--- src/rtl/fwd_pkg.sv ---
// Shared types and constants for the VPI forwarding tagger.
// FWD_TAG_DROP_EN adds the DROP state for cells whose lookup returns an empty port map.
package fwd_pkg;

    localparam int CELL_LEN_DEF = 27;

    localparam int PORT_MSB = 15;
    localparam int PORT_LSB = 8;
    localparam int VPI_MSB  = 7;
    localparam int VPI_LSB  = 0;

    typedef enum logic [2:0] {
        S_IDLE = 3'd0,
        S_LKUP = 3'd1,
        S_WAIT = 3'd2,
        S_HDR  = 3'd3,
        S_BODY = 3'd4
`ifdef FWD_TAG_DROP_EN
        ,
        S_DROP = 3'd5
`endif
    } state_e;

endpackage

--- src/rtl/fwd_tagger_if.sv ---
// Cell stream in/out plus forwarding-table lookup port of the tagger.
// The slave modport is the tagger's view; master is the surrounding pipeline's view.
interface fwd_tagger_if;
    logic        in_valid;
    logic        in_sop;
    logic [15:0] in_data;
    logic        in_ready;

    logic        fwd_rden;
    logic [7:0]  fwd_addr;
    logic [15:0] fwd_data;

    logic        out_valid;
    logic        out_sop;
    logic        out_eop;
    logic [15:0] out_data;
    logic [7:0]  out_port;
    logic        out_ready;

    modport slave (
        input  in_valid, in_sop, in_data, fwd_data, out_ready,
        output in_ready, fwd_rden, fwd_addr, out_valid, out_sop, out_eop, out_data, out_port
    );

    modport master (
        output in_valid, in_sop, in_data, fwd_data, out_ready,
        input  in_ready, fwd_rden, fwd_addr, out_valid, out_sop, out_eop, out_data, out_port
    );
endinterface

--- src/rtl/sat_cnt16.sv ---
// 16-bit incrementer that sticks at all-ones; synchronous clear has priority.
module sat_cnt16 (
    input  logic        clk,
    input  logic        clr_i,
    input  logic        inc_i,
    output logic [15:0] cnt_o
);
    logic [15:0] cnt_q;

    always_ff @(posedge clk) begin
        if (clr_i)
            cnt_q <= '0;
        else if (inc_i && (cnt_q != 16'hFFFF))
            cnt_q <= cnt_q + 16'd1;
    end

    assign cnt_o = cnt_q;
endmodule

--- src/rtl/fwd_tagger.sv ---
// Rewrites the VPI of each fixed-length cell header from a one-read-latency table
// and tags the cell with its port map. FWD_TAG_DROP_EN discards cells with a zero port map.
module fwd_tagger
    import fwd_pkg::*;
#(
    parameter int CELL_LEN = CELL_LEN_DEF
) (
    input  logic               clk,
    input  logic               rst,
    fwd_tagger_if.slave        bus,
    output logic [15:0]        err_cnt
);
    localparam logic [8:0] LAST = 9'(CELL_LEN - 1);

    state_e      state_q, state_d;
    logic [7:0]  hdr_q, hdr_d;      // header bits kept for the rewritten word
    logic [7:0]  addr_q, addr_d;
    logic [15:0] entry_q, entry_d;
    logic [8:0]  cnt_q, cnt_d;
    logic        err_inc;

    always_ff @(posedge clk) begin
        if (rst) begin
            state_q <= S_IDLE;
            hdr_q   <= '0;
            addr_q  <= '0;
            entry_q <= '0;
            cnt_q   <= '0;
        end else begin
            state_q <= state_d;
            hdr_q   <= hdr_d;
            addr_q  <= addr_d;
            entry_q <= entry_d;
            cnt_q   <= cnt_d;
        end
    end

    always_comb begin
        state_d       = state_q;
        hdr_d         = hdr_q;
        addr_d        = addr_q;
        entry_d       = entry_q;
        cnt_d         = cnt_q;
        err_inc       = 1'b0;
        bus.in_ready  = 1'b0;
        bus.fwd_rden  = 1'b0;
        bus.out_valid = 1'b0;
        bus.out_sop   = 1'b0;
        bus.out_eop   = 1'b0;
        bus.out_data  = '0;

        case (state_q)
            S_IDLE: begin
                bus.in_ready = 1'b1;
                if (bus.in_valid) begin
                    if (bus.in_sop) begin
                        hdr_d   = bus.in_data[15:8];
                        addr_d  = bus.in_data[VPI_MSB:VPI_LSB];
                        state_d = S_LKUP;
                    end else begin
                        err_inc = 1'b1;
                    end
                end
            end
            S_LKUP: begin
                bus.fwd_rden = 1'b1;
                state_d      = S_WAIT;
            end
            S_WAIT: begin
                entry_d = bus.fwd_data;
                state_d = S_HDR;
`ifdef FWD_TAG_DROP_EN
                if (bus.fwd_data[PORT_MSB:PORT_LSB] == 8'h00) begin
                    cnt_d   = 9'd1;
                    err_inc = 1'b1;
                    state_d = S_DROP;
                end
`endif
            end
            S_HDR: begin
                bus.out_valid = 1'b1;
                bus.out_sop   = 1'b1;
                bus.out_data  = {hdr_q, entry_q[VPI_MSB:VPI_LSB]};
                if (bus.out_ready) begin
                    cnt_d   = 9'd1;
                    state_d = S_BODY;
                end
            end
            S_BODY: begin
                // in_sop is ignored here: cells are fixed length.
                bus.out_valid = bus.in_valid;
                bus.in_ready  = bus.out_ready;
                bus.out_data  = bus.in_data;
                bus.out_eop   = (cnt_q == LAST);
                if (bus.in_valid && bus.out_ready) begin
                    cnt_d = cnt_q + 9'd1;
                    if (cnt_q == LAST)
                        state_d = S_IDLE;
                end
            end
`ifdef FWD_TAG_DROP_EN
            S_DROP: begin
                bus.in_ready = 1'b1;
                if (bus.in_valid) begin
                    cnt_d = cnt_q + 9'd1;
                    if (cnt_q == LAST)
                        state_d = S_IDLE;
                end
            end
`endif
            default: state_d = S_IDLE;
        endcase

        // Reset blanks the stream immediately so an abandoned cell never shows eop.
        if (rst) begin
            bus.in_ready  = 1'b0;
            bus.fwd_rden  = 1'b0;
            bus.out_valid = 1'b0;
            bus.out_sop   = 1'b0;
            bus.out_eop   = 1'b0;
            bus.out_data  = '0;
        end
    end

    assign bus.fwd_addr = addr_q;
    assign bus.out_port = entry_q[PORT_MSB:PORT_LSB];

    sat_cnt16 u_err_cnt (
        .clk   (clk),
        .clr_i (rst),
        .inc_i (err_inc),
        .cnt_o (err_cnt)
    );
endmodule

--- src/flat_wrapper.sv ---
// flat-port wrapper written by rule: the top's interface ports become plain ports
module fwd_tagger_flat import fwd_pkg::*;
#(
    parameter int CELL_LEN = CELL_LEN_DEF
)
  (clk, rst, err_cnt, bus_in_valid, bus_in_sop, bus_in_data, bus_fwd_data, bus_out_ready, bus_in_ready, bus_fwd_rden, bus_fwd_addr, bus_out_valid, bus_out_sop, bus_out_eop, bus_out_data, bus_out_port);
  fwd_tagger_if bus_i ();
  input  logic clk;
  input  logic rst;
  output logic [15:0] err_cnt;
  input wire logic [$bits(bus_i.in_valid)-1:0] bus_in_valid;
  input wire logic [$bits(bus_i.in_sop)-1:0] bus_in_sop;
  input wire logic [$bits(bus_i.in_data)-1:0] bus_in_data;
  input wire logic [$bits(bus_i.fwd_data)-1:0] bus_fwd_data;
  input wire logic [$bits(bus_i.out_ready)-1:0] bus_out_ready;
  output wire logic [$bits(bus_i.in_ready)-1:0] bus_in_ready;
  output wire logic [$bits(bus_i.fwd_rden)-1:0] bus_fwd_rden;
  output wire logic [$bits(bus_i.fwd_addr)-1:0] bus_fwd_addr;
  output wire logic [$bits(bus_i.out_valid)-1:0] bus_out_valid;
  output wire logic [$bits(bus_i.out_sop)-1:0] bus_out_sop;
  output wire logic [$bits(bus_i.out_eop)-1:0] bus_out_eop;
  output wire logic [$bits(bus_i.out_data)-1:0] bus_out_data;
  output wire logic [$bits(bus_i.out_port)-1:0] bus_out_port;
  assign bus_i.in_valid = bus_in_valid;
  assign bus_i.in_sop = bus_in_sop;
  assign bus_i.in_data = bus_in_data;
  assign bus_i.fwd_data = bus_fwd_data;
  assign bus_i.out_ready = bus_out_ready;
  assign bus_in_ready = bus_i.in_ready;
  assign bus_fwd_rden = bus_i.fwd_rden;
  assign bus_fwd_addr = bus_i.fwd_addr;
  assign bus_out_valid = bus_i.out_valid;
  assign bus_out_sop = bus_i.out_sop;
  assign bus_out_eop = bus_i.out_eop;
  assign bus_out_data = bus_i.out_data;
  assign bus_out_port = bus_i.out_port;
  fwd_tagger #(.CELL_LEN(CELL_LEN)) u_core (.clk(clk), .rst(rst), .bus(bus_i), .err_cnt(err_cnt));
endmodule
--- config.mk ---
export PLATFORM = asap7
export DESIGN_NAME = fwd_tagger_flat
export DESIGN_NICKNAME = d
export VERILOG_FILES = /design/src/rtl/fwd_pkg.sv /design/src/rtl/fwd_tagger_if.sv /design/src/rtl/sat_cnt16.sv /design/src/rtl/fwd_tagger.sv /design/src/flat_wrapper.sv
export SDC_FILE = /design/constraint.sdc
export NUM_CORES = 1
export LEC_CHECK = 0
export ABC_AREA = 1
export BUFFER_PORTS_ARGS = -buffer_cell BUFx2_ASAP7_75t_R
export CAP_MARGIN = 5
export CORE_MARGIN = 1
export CORE_UTILIZATION = 33
export CORNER = BC
export DETAILED_ROUTE_END_ITERATION = 12
export MAX_ROUTING_LAYER = M5
export PLACE_DENSITY = 0.62
export SYNTH_ARGS = -nofsm -noshare
export SYNTH_HDL_FRONTEND = slang
export SYNTH_SLANG_ARGS = --single-unit
--- constraint.sdc ---
# times in ps, capacitances in fF
create_clock -name clk -period 390 [get_ports clk]
set_input_delay 78 -clock clk [delete_from_list [all_inputs] [get_ports clk]]
set_output_delay 78 -clock clk [all_outputs]
set_load 0.5 [all_outputs]
[Word level (Yosys, flattened, before mapping)]
Cells that the tools add are included.
Storage, ports and cells
  register bits after elaboration: 60
  bits in latches: 0
  RAM bits: 0
  ROM bits: 0
  input bits: 37
  word-level logic and storage cells: 50
  memories: 0
Operators by class
  $add $sub $neg: 2
  multiply operators: 0
  divide/modulo/power cells: 0
  magnitude comparators: 0
  equal/unequal tests: 11
  shift operators: 0
  mux-type cells: 24
  bitwise gates (word level): 0
  reductions and logical operators: 7
Operators by type and width (count)
  $pmux 16 s2: 1
  $mux 9: 2
  $pmux 9 s2: 1
  $add 16x1->16 const B: 1
  $mux 16: 1
  $ne 16x16->1 const B: 1
  $mux 3: 5
  $pmux 3 s5: 1
  $mux 1: 11
  $add 9x1->9 const B: 1
  $eq 9x5->1 const B: 1
  $eq 3x2->1 const B: 2
  $ne 2x2->1 const B: 3
  $reduce_and 3->1: 2
  $reduce_and 5->1: 1
  $ne 2x1->1 const B: 2
  $pmux 1 s2: 2
  $eq 3x1->1 const B: 1
  $eq 3x3->1 const B: 1
  $logic_not 3->1: 1
  $logic_and 1x1->1: 2
  $reduce_bool 2->1: 1

[Logic depth before layout (Yosys ltp)]
Gate-level depths: netlist of the first run.
  word-level depth: 4
  mapped depth: 9
  gate-level depth less buffers: 8

[By module]
Synthesis of the first run repeated with hierarchy kept, for this count alone.
Unflattened totals
  cell total of the unflattened synthesis: 419
  area total of the unflattened synthesis: 50.432 µm²
By module, submodules not included
  fwd_tagger: instances 1, cells each 279, area an instance 34.380 µm², seq. area each 12.830 µm²
  sat_cnt16: instances 1, cells each 140, area an instance 16.053 µm², seq. area each 4.666 µm²

[Worst setup path before layout of the first run]
No wires, ideal clock.
  kind: register -> output
  start point: register u_core.state_q[0]
  end point: output port bus_out_data[10]
  data arrival time: 167.1 ps
  setup slack: 144.9 ps
  stages on the path, launching flop included: 6
  path buffers: 1
  path through: DFFHQNx1 INVx2 NAND3x1 INVx1 BUFx2 AO32x1
On the way
  longest elaborated chain between the ends: 3
  elaborated cells on any way between the ends: 4
  classes of those cells: 2 x eq/ne; 2 x mux
RTL lines
  from (decl): RTL line fwd_tagger.sv:15  | state_e state_q, state_d;
  from (signal assigned): RTL line fwd_tagger.sv:30  | state_q <= state_d;
  $eq 3x3->1 or $eq 3x2->1 (tied branches): RTL line fwd_tagger.sv:52  | case (state_q)
  $pmux 16 s2 (*): RTL line fwd_tagger.sv:52
  $mux 16 (*): RTL line fwd_tagger.sv:115  | if (rst) begin
  to (decl): RTL line flat_wrapper.sv:22  | output wire logic [$bits(bus_i.out_data)-1:0] bus_out_data;
Every way passes the cells marked *; elsewhere a longest branch is shown, timed or not.

[Worst setup path in the final report of the first run]
  start point: register u_core.state_q[2]
  end point: output port bus_out_data[11]
The elaborated chain is that of the path after synthesis.

==> results of run 1 <==
[worst max-delay path by stage]
stage / cells after the start / slack [ps] / to / startpoint
after floorplan: 5 / 145 / bus_out_data[10] / u_core.state_q[0]
after global placement: 4 / 83 / bus_out_data[8] / rst
after detailed placement: 4 / 80 / bus_out_data[11] / rst
after CTS: 5 / 50 / bus_out_data[11] / u_core.state_q[2]
after global routing: 5 / 41 / bus_out_data[11] / u_core.state_q[2]
final: 5 / 48 / bus_out_data[11] / u_core.state_q[2]
[per-stage QoR]
step	std cells	hold slack (ps)	utilization [%]	instance area, µm²
after floorplan	410	38.0	-	49.4
after global placement	565	39.3	38.0	56.4
after detailed placement	565	39.7	38.0	56.4
after CTS	579	40.0	39.3	58.2
after global routing	579	41.6	39.3	58.2
final	579	40.2	39.3	58.2
[synthesized netlist by cell type (2+ instances only)]
| cell type | n | area [µm²] |
|---|---|---|
| AO32x1_ASAP7_75t_R | 16 | 1.87 |
| INVx1_ASAP7_75t_R | 69 | 3.02 |
| BUFx3_ASAP7_75t_R | 2 | 0.175 |
| OA21x2_ASAP7_75t_R | 8 | 0.816 |
| OA211x2_ASAP7_75t_R | 32 | 3.73 |
| NOR2x1_ASAP7_75t_R | 40 | 3.50 |
| AO21x1_ASAP7_75t_R | 13 | 1.14 |
| INVx2_ASAP7_75t_R | 5 | 0.292 |
| BUFx2_ASAP7_75t_R | 23 | 1.68 |
| NAND3x1_ASAP7_75t_R | 8 | 1.28 |
| NAND2x2_ASAP7_75t_R | 3 | 0.437 |
| OR4x1_ASAP7_75t_R | 16 | 1.63 |
| NOR2x2_ASAP7_75t_R | 11 | 1.60 |
| BUFx6f_ASAP7_75t_R | 3 | 0.437 |
| NAND2x1_ASAP7_75t_R | 40 | 3.50 |
| OAI21x1_ASAP7_75t_R | 13 | 1.52 |
| AND2x2_ASAP7_75t_R | 10 | 0.875 |
| NOR3x1_ASAP7_75t_R | 2 | 0.321 |
| DFFHQNx1_ASAP7_75t_R | 60 | 17.5 |
| AND3x1_ASAP7_75t_R | 9 | 0.787 |
| AOI21x1_ASAP7_75t_R | 23 | 2.68 |
[state kept, by name, indices dropped and copies added (netlist names)]
name                    count
u_core.bus.fwd_addr         8
u_core.hdr_q                8
u_core.state_q              3
u_core.u_err_cnt.cnt_o     16
u_core.entry_q             16
u_core.cnt_q                9
[power by group through the flow]
stage                     combinational, µW  sequential (µW)  clock (µW)
after floorplan                         230              333           0
after global placement                  256              337           0
after detailed placement                257              338           0
after CTS                               258              329         201
after global routing                    269              330         210
final                                   256              329         198
[cell usage in the layout, fill, tap and decap left out]
cell and n:
AND2x2_ASAP7_75t_R 10, AND3x1_ASAP7_75t_R 9, AO21x1_ASAP7_75t_R 13, AO32x1_ASAP7_75t_R 16, AOI211x1_ASAP7_75t_R 1, AOI21x1_ASAP7_75t_R 23
BUFx12_ASAP7_75t_R 1, BUFx2_ASAP7_75t_R 89, BUFx24_ASAP7_75t_R 1, BUFx3_ASAP7_75t_R 5, BUFx4_ASAP7_75t_R 9, DFFHQNx1_ASAP7_75t_R 60
INVx1_ASAP7_75t_R 69, INVx2_ASAP7_75t_R 5, INVx3_ASAP7_75t_R 3, INVx4_ASAP7_75t_R 1, NAND2x1_ASAP7_75t_R 40, NAND2x2_ASAP7_75t_R 3
NAND3x1_ASAP7_75t_R 8, NOR2x1_ASAP7_75t_R 40, NOR2x2_ASAP7_75t_R 11, NOR3x1_ASAP7_75t_R 2, OA211x2_ASAP7_75t_R 32, OA21x2_ASAP7_75t_R 8
OAI21x1_ASAP7_75t_R 13, OR3x1_ASAP7_75t_R 1, OR4x1_ASAP7_75t_R 16
[cells by family after synthesis]
group / Yosys count / synth area share, %
AO/OA/AOI/OAI: 106 / 24.1
buffers and inverters: 104 / 12.0
flip-flops: 60 / 35.4
AND/OR/NAND/NOR: 140 / 28.4
[per-layer routing]
layer  vias up  GRT usage, %  share of wire [%]
M7           -             -                  0
M6           0             -                  0
M5           0          4.23                8.7
M4          86          1.80                7.0
M3         175          11.4                 46
M2        1926          13.4                 39
M1        1502             -                  -
[area by class of cell]
type	count	area share [%]
multi-input cells	246	44.6
flip-flops and latches	60	30.1
repair buffers	94	11.9
inverters	75	5.84
well taps	90	4.51
clock buffers	11	2.73
clock inverters	3	0.376
==> results.txt, run 1 <==
The family of cells with the greatest summed delay on the critical path is simple AND/OR/NAND/NOR gates. After clock tree synthesis, the clock-pin slew on the worst setup and hold paths is 15 ps. Setup slack on the worst reg-to-reg path comes out at 159 ps. The post-placement worst setup slack came out at 79.8 ps. The area growth from synthesis to layout is 17.8%.

The initial utilization of the core area, before any placement, comes to 33.3%. The number of placement rows came out at 45. The share of final-layout standard cells stronger than drive strength 1 came out at 36.4%. STA classifies the critical path startpoint as a flip-flop.

In this run the critical register-to-register path is launched from u_core.state_q[1]. Measured along the y axis, the die boundary spans 14.2 µm. The clock power share came out at 25.4%. Global routing consumed, over all layers together, 8.12% of the routing resources. The worst setup path is captured at an output pin. The transition time at the pin with the least slew margin came out at 93.7 ps. In the post-route analysis, the smallest setup slack over all paths is 47.5 ps.

The via count of the first global-routing pass came out at 3568. The H-tree generated during clock tree synthesis spans 3 levels. TritonCTS built the clock tree.

Synthesis handed over a netlist of 410 instances. The overall via count from detail_route came out at 3689. Setup repair after global routing left no endpoint under its margin.

The final-report max-slew violation count is 0. The total internal power came out at 526 µW. The initial detailed-routing violation count is 97. The maximum single-stage delay on the critical path is 62 ps. Detailed routing placed a total of 71 µm of wire on M4. Of all flip-flops after synthesis, the portion carrying an async set or reset was 0%.

The filler cell count is 762. The clock tree root driver cell is BUFx4_ASAP7_75t_R. The post-layout total power is 783 µW. In the finished design, the share of the clock period the worst path needs comes to 87.8%. The worst register-to-register path ends at u_core.u_err_cnt.cnt_o[13]. The count of synthesis-stage warnings from yosys is 1.

The tightest min-delay check is of the flip-flop to flip-flop type. The slowest stage of the critical path belongs to the cell DFFHQNx1_ASAP7_75t_R. The M3 layer wire length in the routed design came out at 462 µm. The clock latency on the worst-skew pair came out at 46 ps. The sequential cell area fraction in the yosys report came out at 35.4%. Counting flops and latches in the post-synthesis netlist gives 60. The net count after synthesis came out at 447. The number of buffers created by CTS came out at 9.

The part of the total power dissipated in combinational logic came out at 32.7%. The worst slew margin relative to its limit is 70.7%. The number of setup violations in the final report came out at 0. The total power divided by cell area came out at 13400 nW/µm². The most frequently used flop master after synthesis is DFFHQNx1_ASAP7_75t_R. The horizontal die dimension came out at 14.2 µm. After the last flow step, the layout net total stands at 523.

The sequential share of power came out at 42.0%. No sink is reached through more buffers than the 2 on the longest clock path. The number of maximum-capacitance constraint violations is 0.

The maximum clock skew at final layout is 2.77 ps. After detailed routing, the total wire length is 1.01 mm. The remaining global-route overflow is 0. The number of cell instances on the worst register-to-register path is 9.

The run finished with clean final reports. Summed over all nets, the switching power comes to 257 µW. The largest net degree at the start of global routing is 50. The placeable core region came out at 148 µm². The number of setup buffers added after CTS came out at 0. After clock tree synthesis, the flow added hold-fix buffers numbering 0. Walking the worst path, the cells encountered are INVx4, NAND3x1, NOR2x1, AO32x1, BUFx2. The number of I/O port buffers is 89.

The number of cells upsized or downsized after cts came out at 0. The switching part of the total is 32.8%. The number of inserted diodes came out at 0.

The DRC violation count after routing is 0. The distinct cell type count of the synthesized netlist is 25. The number of hold violations in the final report is 0.

The data required time of the critical path came out at 312 ps. The worst hold path begins at u_core.u_err_cnt.cnt_o[7]. The average vias per placed instance came out at 6.37. The cell count of the worst hold path came out at 1. The minimum clock period after layout came out at 342 ps. The arrival time at the worst endpoint came out at 264 ps.

For hold timing, the worst endpoint is u_core.u_err_cnt.cnt_o[7]. The number of clock sinks is 60. The static power due to leakage came out at 0.0348 µW. The maximum fanout along the worst path is 20.

The type of the setup path with the least slack is flip-flop to output pin. The area taken by multi-input logic gates came out at 26.0 µm². The M2 layer wirelength in the final routing is 393 µm.

The routability-driven placement congestion ratio came out at 0.607. The die area is 203 µm². The average wire per standard cell came out at 1.75 µm. The mapped netlist covers 49.4 µm². The number of primary I/O pins came out at 90. The final total negative setup slack is 0 ps. The maximum achievable frequency is 2.92 GHz. The mean area per synthesized cell came out at 0.120 µm². The wire length of the first global-routing pass is 1.61 mm. The area taken by flip-flops and latches came out at 17.5 µm². The half-perimeter wire length of the detailed placement result came out at 771 µm.

The peak supply drop came out at 3.09 mV. The detailed-router iteration count before antenna repair is 5. The number of antenna-violating nets in the routed design came out at 0. The buffer and inverter count on the worst path is 2.
Power figures use the tool's default switching activity.
==> inputs of run 2 (changes only) <==
--- a/config.mk
+++ b/config.mk
@@ -9,11 +9,11 @@
 export BUFFER_PORTS_ARGS = -buffer_cell BUFx2_ASAP7_75t_R
 export CAP_MARGIN = 5
 export CORE_MARGIN = 1
-export CORE_UTILIZATION = 33
+export CORE_UTILIZATION = 59
 export CORNER = BC
 export DETAILED_ROUTE_END_ITERATION = 12
 export MAX_ROUTING_LAYER = M5
-export PLACE_DENSITY = 0.62
+export PLACE_DENSITY = 0.94
 export SYNTH_ARGS = -nofsm -noshare
 export SYNTH_HDL_FRONTEND = slang
 export SYNTH_SLANG_ARGS = --single-unit
==> run 2 against run 1 <==
  * Worst hold slack worse by 0.25 ps
  * Sequential share of layout area up 0.29 points
  * Global-route usage up 4.7 points
  * Clock skew up 0.51 ps
  * Sequential cell count unchanged
  * First-iteration DRC count up 13%
  * Final cell count down 3.6%
  * Worst setup slack worse by 0.99 ps
  * Via count up 2.1%
  * Critical endpoint is now bus_out_data[8]
  * Largest power group unchanged
==> results.txt, run 2 (same netlist as run 1, synthesis figures left out) <==
Result of the run: completed (unchanged). The horizontal die dimension was 11.2 µm (was 14.2 µm). The total power divided by cell area is 13500 nW/µm² (was 13400 nW/µm²). The number of clock sinks came out at 60 (unchanged). The layout overhead on the synthesized area is 16.7% (was 17.8%). The clock tree root driver cell is BUFx2_ASAP7_75t_R (was BUFx4_ASAP7_75t_R).

The maximum achievable frequency came out at 2.91 GHz (was 2.92 GHz). The share of final-layout standard cells stronger than drive strength 1 came out at 36.8% (was 36.4%). The final total negative setup slack came to 0 ps (unchanged).

The number of setup violations in the final report came out at 0 (unchanged). The cell count of the worst hold path came out at 1 (unchanged). Unrepaired setup endpoints after global routing: false (unchanged). The number of I/O port buffers came out at 89 (unchanged). The total placed cells including tap cells is 542 (was 565).

The worst hold path class is flip-flop to flip-flop (unchanged). The remaining global-route overflow came to 0 (unchanged). The largest buffer count on any clock path is 2 (unchanged). The maximum clock skew at final layout is 3.28 ps (was 2.77 ps). The endpoint class of the critical path is an output pin (unchanged). The arrival time at the worst endpoint came out at 265 ps (was 264 ps). The share of the cycle needed by the critical path after routing was 88.1% (was 87.8%). The number of maximum-capacitance constraint violations was 0 (unchanged). The register-to-register setup slack came to 143 ps (was 159 ps).

The DRC violation count after routing is 0 (unchanged). The utilization after layout was 71.3% (was 39.3%). The wire length of the first global-routing pass came to 1.61 mm (about the same). The number of antenna-violating nets in the routed design came out at 0 (unchanged).

The number of cells upsized or downsized after cts is 0 (unchanged). The final-report max-slew violation count came out at 0 (unchanged). The number of buffers created by CTS came out at 9 (unchanged). The routed wire length is 970 µm (was 1.01 mm). The total number of H-tree levels is 3 (unchanged). The largest net degree at the start of global routing is 33 (was 50). The half-perimeter wire length of the detailed placement result is 743 µm (was 771 µm). The placeable core region came out at 80.8 µm² (was 148 µm²).

The overall via count from detail_route is 3767 (was 3689). The instance area at placement is 55.8 µm² (was 56.4 µm²). The routability-driven placement congestion ratio is 0.612 (was 0.607). The minimum clock period after layout is 343 ps (was 342 ps). The number of buffers added to fix hold violations after cts came out at 0 (unchanged). The data required time of the critical path was 312 ps (about the same). The initial detailed-routing violation count is 110 (was 97). The average wire per standard cell is 1.74 µm (was 1.75 µm). The die area is 124 µm² (was 203 µm²).

The hold path endpoint is u_core.cnt_q[7] (was u_core.u_err_cnt.cnt_o[7]). The number of primary I/O pins is 90 (unchanged). The kind of launch point of the worst setup path was a flip-flop (unchanged).

The reg-to-reg startpoint is u_core.state_q[1] (unchanged). The static power due to leakage is 0.0348 µW (about the same). The transition time at the pin with the least slew margin is 111 ps (was 93.7 ps). The TritonCTS clock tree was done (unchanged). The startpoint of the worst hold path is u_core.cnt_q[7] (was u_core.u_err_cnt.cnt_o[7]). The via count of the first global-routing pass is 3652 (was 3568). The clock slew at the register clock pins of the worst setup and hold paths came out at 23 ps (was 15 ps). The vertical die dimension is 11.2 µm (was 14.2 µm). The overall global routing resource usage came out at 12.8% (was 8.12%).

The post-layout instance count excluding filler cells came to 558 (was 579). The final net count came out at 524 (was 523). The final cell area excluding filler cells came to 57.6 µm² (was 58.2 µm²). The number of cell instances on the worst register-to-register path came out at 9 (unchanged).

The number of inserted diodes came out at 0 (unchanged). The detailed-router iteration count before antenna repair came out at 3 (was 5). The peak supply drop came out at 4.23 mV (was 3.09 mV). The number of placement rows came out at 33 (was 45). The average vias per placed instance came out at 6.75 (was 6.37). The initial cell density of the core is 61.1% (was 33.3%). The post-layout worst setup margin is 46.5 ps (was 47.5 ps). The endpoint of the worst register-to-register path is u_core.u_err_cnt.cnt_o[13] (unchanged). The worst slew margin relative to its limit came out at 65.3% (was 70.7%).

Highest-count cells in the layout ignoring fill and taps: BUFx2_ASAP7_75t_R (98), INVx1_ASAP7_75t_R (69), DFFHQNx1_ASAP7_75t_R (60) (was BUFx2_ASAP7_75t_R (89), INVx1_ASAP7_75t_R (69), DFFHQNx1_ASAP7_75t_R (60)). The type of the setup path with the least slack is flip-flop to output pin (unchanged). The most common cell after layout, fill and taps aside is BUFx2_ASAP7_75t_R (unchanged). The post-placement worst setup slack is 79.0 ps (was 79.8 ps).

The maximum fanout along the worst path is 17 (was 20). The clock latency on the worst-skew pair is 45 ps (was 46 ps). The number of setup buffers added after CTS is 0 (unchanged).

The number of hold violations in the final report came out at 0 (unchanged).
[run 2: changes by cell type in the layout (fill, tap and decap cells not counted), sizes merged]
cell | before | now
INV | 78 | 76
BUF | 105 | 110
[run 2: layout make-up]
cell class | count | area (µm²)
Sequential cell | 60 | 17.5
Tap cell | 66 | 1.92
Multi-Input combinational cell | 246 | 26.0
Inverter | 75 | 3.40
Fill cell | 409 | 23.2
Clock buffer | 15 | 1.79
Timing Repair Buffer | 95 | 7.01
Clock inverter | 1 | 0.0729
[run 2: worst max-delay path, cell delays in order (launching register included)]
cell                  delay [ps]
DFFHQNx1_ASAP7_75t_R          49
BUFx3_ASAP7_75t_R             29
INVx1_ASAP7_75t_R             20
NAND3x1_ASAP7_75t_R           26
INVx1_ASAP7_75t_R             43
AO32x1_ASAP7_75t_R            35
BUFx2_ASAP7_75t_R             14
[run 2: how the worst max path moves through the flow]
stage	from	end	slack (ps)	cells past startpoint
4_1_cts	u_core.state_q[1]	bus_out_data[8]	48	6
3_5_place_dp	rst	bus_out_data[8]	79	4
2_1_floorplan	u_core.state_q[0]	bus_out_data[10]	145	5
6_report	u_core.state_q[1]	bus_out_data[8]	47	6
5_1_grt	u_core.state_q[1]	bus_out_data[8]	35	6
3_3_place_gp	rst	bus_out_data[2]	83	4
[run 2: per-stage QoR]
stage               hold WS [ps]  power (µW)
global route                41.5         803
floorplan                   38.0         563
detailed placement          39.6         593
finish                      40.0         779
CTS                         40.0         781
global placement            39.8         589
[run 2: routing by layer]
layer  track usage, %  routed length, µm  vias to the layer above
M7                  -                  0                        -
M6                  -                  0                        0
M5               5.29                 67                        0
M4               2.55                 89                       73
M3               19.2                462                      235
M2               21.2                350                     1953
M1                  -                  -                     1506
[run 2: power breakdown]
group,total [µW],switching (µW),internal [µW]
Clock,195,87.6,107
Combinational,258,145,113
Sequential,326,24.3,302
Total,779,257,522
==> inputs of run 3 (changes only) <==
--- a/config.mk
+++ b/config.mk
@@ -14,6 +14,7 @@
 export DETAILED_ROUTE_END_ITERATION = 12
 export MAX_ROUTING_LAYER = M5
 export PLACE_DENSITY = 0.94
+export RECOVER_POWER = 25
 export SYNTH_ARGS = -nofsm -noshare
 export SYNTH_HDL_FRONTEND = slang
 export SYNTH_SLANG_ARGS = --single-unit
==> run 3 against run 2 <==
  * Cell area shrank 0.18%
  * Final cell count stayed put
  * Worst setup slack lost 9.4 ps
  * Count of clock-buffer cells in the layout did not move
  * Via count is 0.24% higher
  * Critical endpoint unchanged
  * Highest routed layer unchanged
  * Non-clock buffer count unchanged
  * Clock power about the same
  * Power decreased by 0.19%
  * Clock skew about the same
  * First-iteration DRC count decreased by 3.6%
  * Sequential cell count unchanged
==> results.txt, run 3 (same netlist as run 1, synthesis figures left out) <==
The share of the cycle needed by the critical path after routing came to 90.5% (was 88.1%). The routed wire length is 971 µm (was 970 µm). The number of inserted diodes is 0 (unchanged). The vertical die dimension is 11.2 µm (unchanged). The maximum achievable frequency came out at 2.83 GHz (was 2.91 GHz).

The static power due to leakage is 0.0347 µW (was 0.0348 µW). The number of placement rows came out at 33 (unchanged). The initial cell density of the core was 61.1% (unchanged).

The reg-to-reg startpoint is u_core.state_q[1] (unchanged). The number of buffers created by CTS is 9 (unchanged). The number of buffers added to fix hold violations after cts was 0 (unchanged). The data required time of the critical path came out at 312 ps (about the same).

The via count of the first global-routing pass is 3652 (unchanged). The die area is 124 µm² (unchanged). The TritonCTS clock tree is done (unchanged).

The number of setup violations in the final report came to 0 (unchanged). The layout overhead on the synthesized area was 16.5% (was 16.7%). The type of the setup path with the least slack is flip-flop to output pin (unchanged). The kind of launch point of the worst setup path is a flip-flop (unchanged). The clock power share was 25.1% (was 25.0%). The number of cells upsized or downsized after cts is 0 (unchanged). The total internal power came out at 521 µW (was 522 µW). The worst hold path class is flip-flop to flip-flop (unchanged). The final cell area excluding filler cells came out at 57.5 µm² (was 57.6 µm²). The routability-driven placement congestion ratio came out at 0.612 (unchanged).

The switching part of the total came out at 33.0% (about the same). The half-perimeter wire length of the detailed placement result came out at 743 µm (unchanged). The post-layout total power came out at 778 µW (was 779 µW). The largest buffer count on any clock path is 2 (unchanged).

The arrival time at the worst endpoint is 275 ps (was 265 ps). The number of primary I/O pins is 90 (unchanged). The M2 track demand over resource in global routing is 21.2% (unchanged).

The instance area at placement came out at 55.8 µm² (unchanged). The remaining global-route overflow came to 0 (unchanged). The average vias per placed instance was 6.77 (was 6.75). Highest-count cells in the layout ignoring fill and taps: BUFx2_ASAP7_75t_R (99), INVx1_ASAP7_75t_R (71), DFFHQNx1_ASAP7_75t_R (60) (was BUFx2_ASAP7_75t_R (98), INVx1_ASAP7_75t_R (69), DFFHQNx1_ASAP7_75t_R (60)). The number of antenna-violating nets in the routed design is 0 (unchanged). The maximum clock skew at final layout came out at 3.28 ps (about the same). The sequential share of power is 41.9% (was 41.8%). The final net count came out at 524 (unchanged). The reported net switching power came to 257 µW (about the same). The share of final-layout standard cells stronger than drive strength 1 came out at 36.2% (was 36.8%).

The number of maximum-capacitance constraint violations is 0 (unchanged). Result of the run: completed (unchanged). The wire length of the first global-routing pass is 1.61 mm (unchanged). The total number of H-tree levels came out at 3 (unchanged). The final-report max-slew violation count came out at 0 (unchanged). The number of cell instances on the worst register-to-register path came out at 9 (unchanged).

The average wire per standard cell came out at 1.74 µm (about the same). The worst setup path endpoint is bus_out_data[8] (unchanged). The number of I/O port buffers was 89 (unchanged). The worst slew margin relative to its limit is 65.3% (about the same). The placeable core region came out at 80.8 µm² (unchanged). The M4 usage in global routing is 2.55% (unchanged). The clock latency on the worst-skew pair was 45 ps (about the same). The highest-utilization routing layer at the global route stage is M2 (unchanged). The global routing M3 resource utilization came out at 19.2% (unchanged). The number of hold violations in the final report came to 0 (unchanged).

The clock slew at the register clock pins of the worst setup and hold paths came out at 23 ps (about the same). The total power divided by cell area is 13500 nW/µm² (about the same). The overall global routing resource usage came out at 12.8% (unchanged). The minimum clock period after layout came to 353 ps (was 343 ps). The clock tree root driver cell is BUFx2_ASAP7_75t_R (unchanged).

The initial detailed-routing violation count came to 106 (was 110). The endpoint of the worst register-to-register path was u_core.u_err_cnt.cnt_o[13] (unchanged). The part of the total power dissipated in combinational logic came out at 33.0% (was 33.1%).

The detailed-router iteration count before antenna repair is 3 (unchanged). The transition time at the pin with the least slew margin came out at 111 ps (about the same). The horizontal die dimension came out at 11.2 µm (unchanged). The peak supply drop is 4.20 mV (was 4.23 mV).

The number of clock sinks is 60 (unchanged). Unrepaired setup endpoints after global routing: false (unchanged). The DRC violation count after routing is 0 (unchanged). The most common cell after layout, fill and taps aside is BUFx2_ASAP7_75t_R (unchanged). The endpoint class of the critical path is an output pin (unchanged). The register-to-register setup slack is 134 ps (was 143 ps). The launching instance or port of the critical path is u_core.state_q[1] (unchanged).

The final total negative setup slack came out at 0 ps (unchanged). The largest net degree at the start of global routing is 33 (unchanged). The number of setup buffers added after CTS came to 0 (unchanged).

The maximum fanout along the worst path came out at 17 (unchanged). The overall via count from detail_route is 3776 (was 3767).
[run 3: worst min-delay path by stage]
stage	from	end	depth (start not counted)
detailed placement	u_core.cnt_q[7]	u_core.cnt_q[7]	1
finish	u_core.cnt_q[7]	u_core.cnt_q[7]	1
CTS	u_core.cnt_q[7]	u_core.cnt_q[7]	1
global route	u_core.cnt_q[7]	u_core.cnt_q[7]	1
floorplan	u_core.cnt_q[7]	u_core.cnt_q[7]	1
global placement	u_core.cnt_q[7]	u_core.cnt_q[7]	1
[run 3: worst max-delay path, cell delays in order, from the launching register on]
cell and delay (ps):
DFFHQNx1_ASAP7_75t_R 49, BUFx2_ASAP7_75t_R 35, INVx1_ASAP7_75t_R 22, NAND3x1_ASAP7_75t_R 27, INVx1_ASAP7_75t_R 44, AO32x1_ASAP7_75t_R 35
BUFx2_ASAP7_75t_R 14
[run 3: through the flow]
stage,cells,worst slack (ps),hold slack (ps),utilization (%)
3_3_place_gp,542,82.9,39.8,69.0
4_1_cts,558,48.1,40.0,71.3
2_1_floorplan,410,145,38.0,-
6_report,558,37.1,40.0,71.2
5_1_grt,558,25.0,41.5,71.2
3_5_place_dp,542,79.0,39.6,69.0
[run 3: routing by layer]
layer / part of all wire, % / routed length [µm]
M3: 47 / 461
M5: 6.9 / 67
M6: 0 / 0
M7: 0 / 0
M2: 36 / 353
M4: 9.0 / 87
[run 3: layout make-up]
cell class                 count  area, µm²
sequential                    60       17.5
inverter                      75       3.37
multi-input combinational    246       25.9
tap                           66       1.92
clock buffer                  15       1.79
timing repair buffer          95       7.00
fill                         413       23.3
clock inverter                 1     0.0729
[run 3: power by group through the flow]
stage | Combinational [µW] | Clock (µW) | Sequential, µW
6_report | 257 | 195 | 326
2_1_floorplan | 230 | 0 | 333
5_1_grt | 269 | 204 | 328
4_1_cts | 258 | 196 | 326
3_5_place_dp | 257 | 0 | 336
3_3_place_gp | 254 | 0 | 336
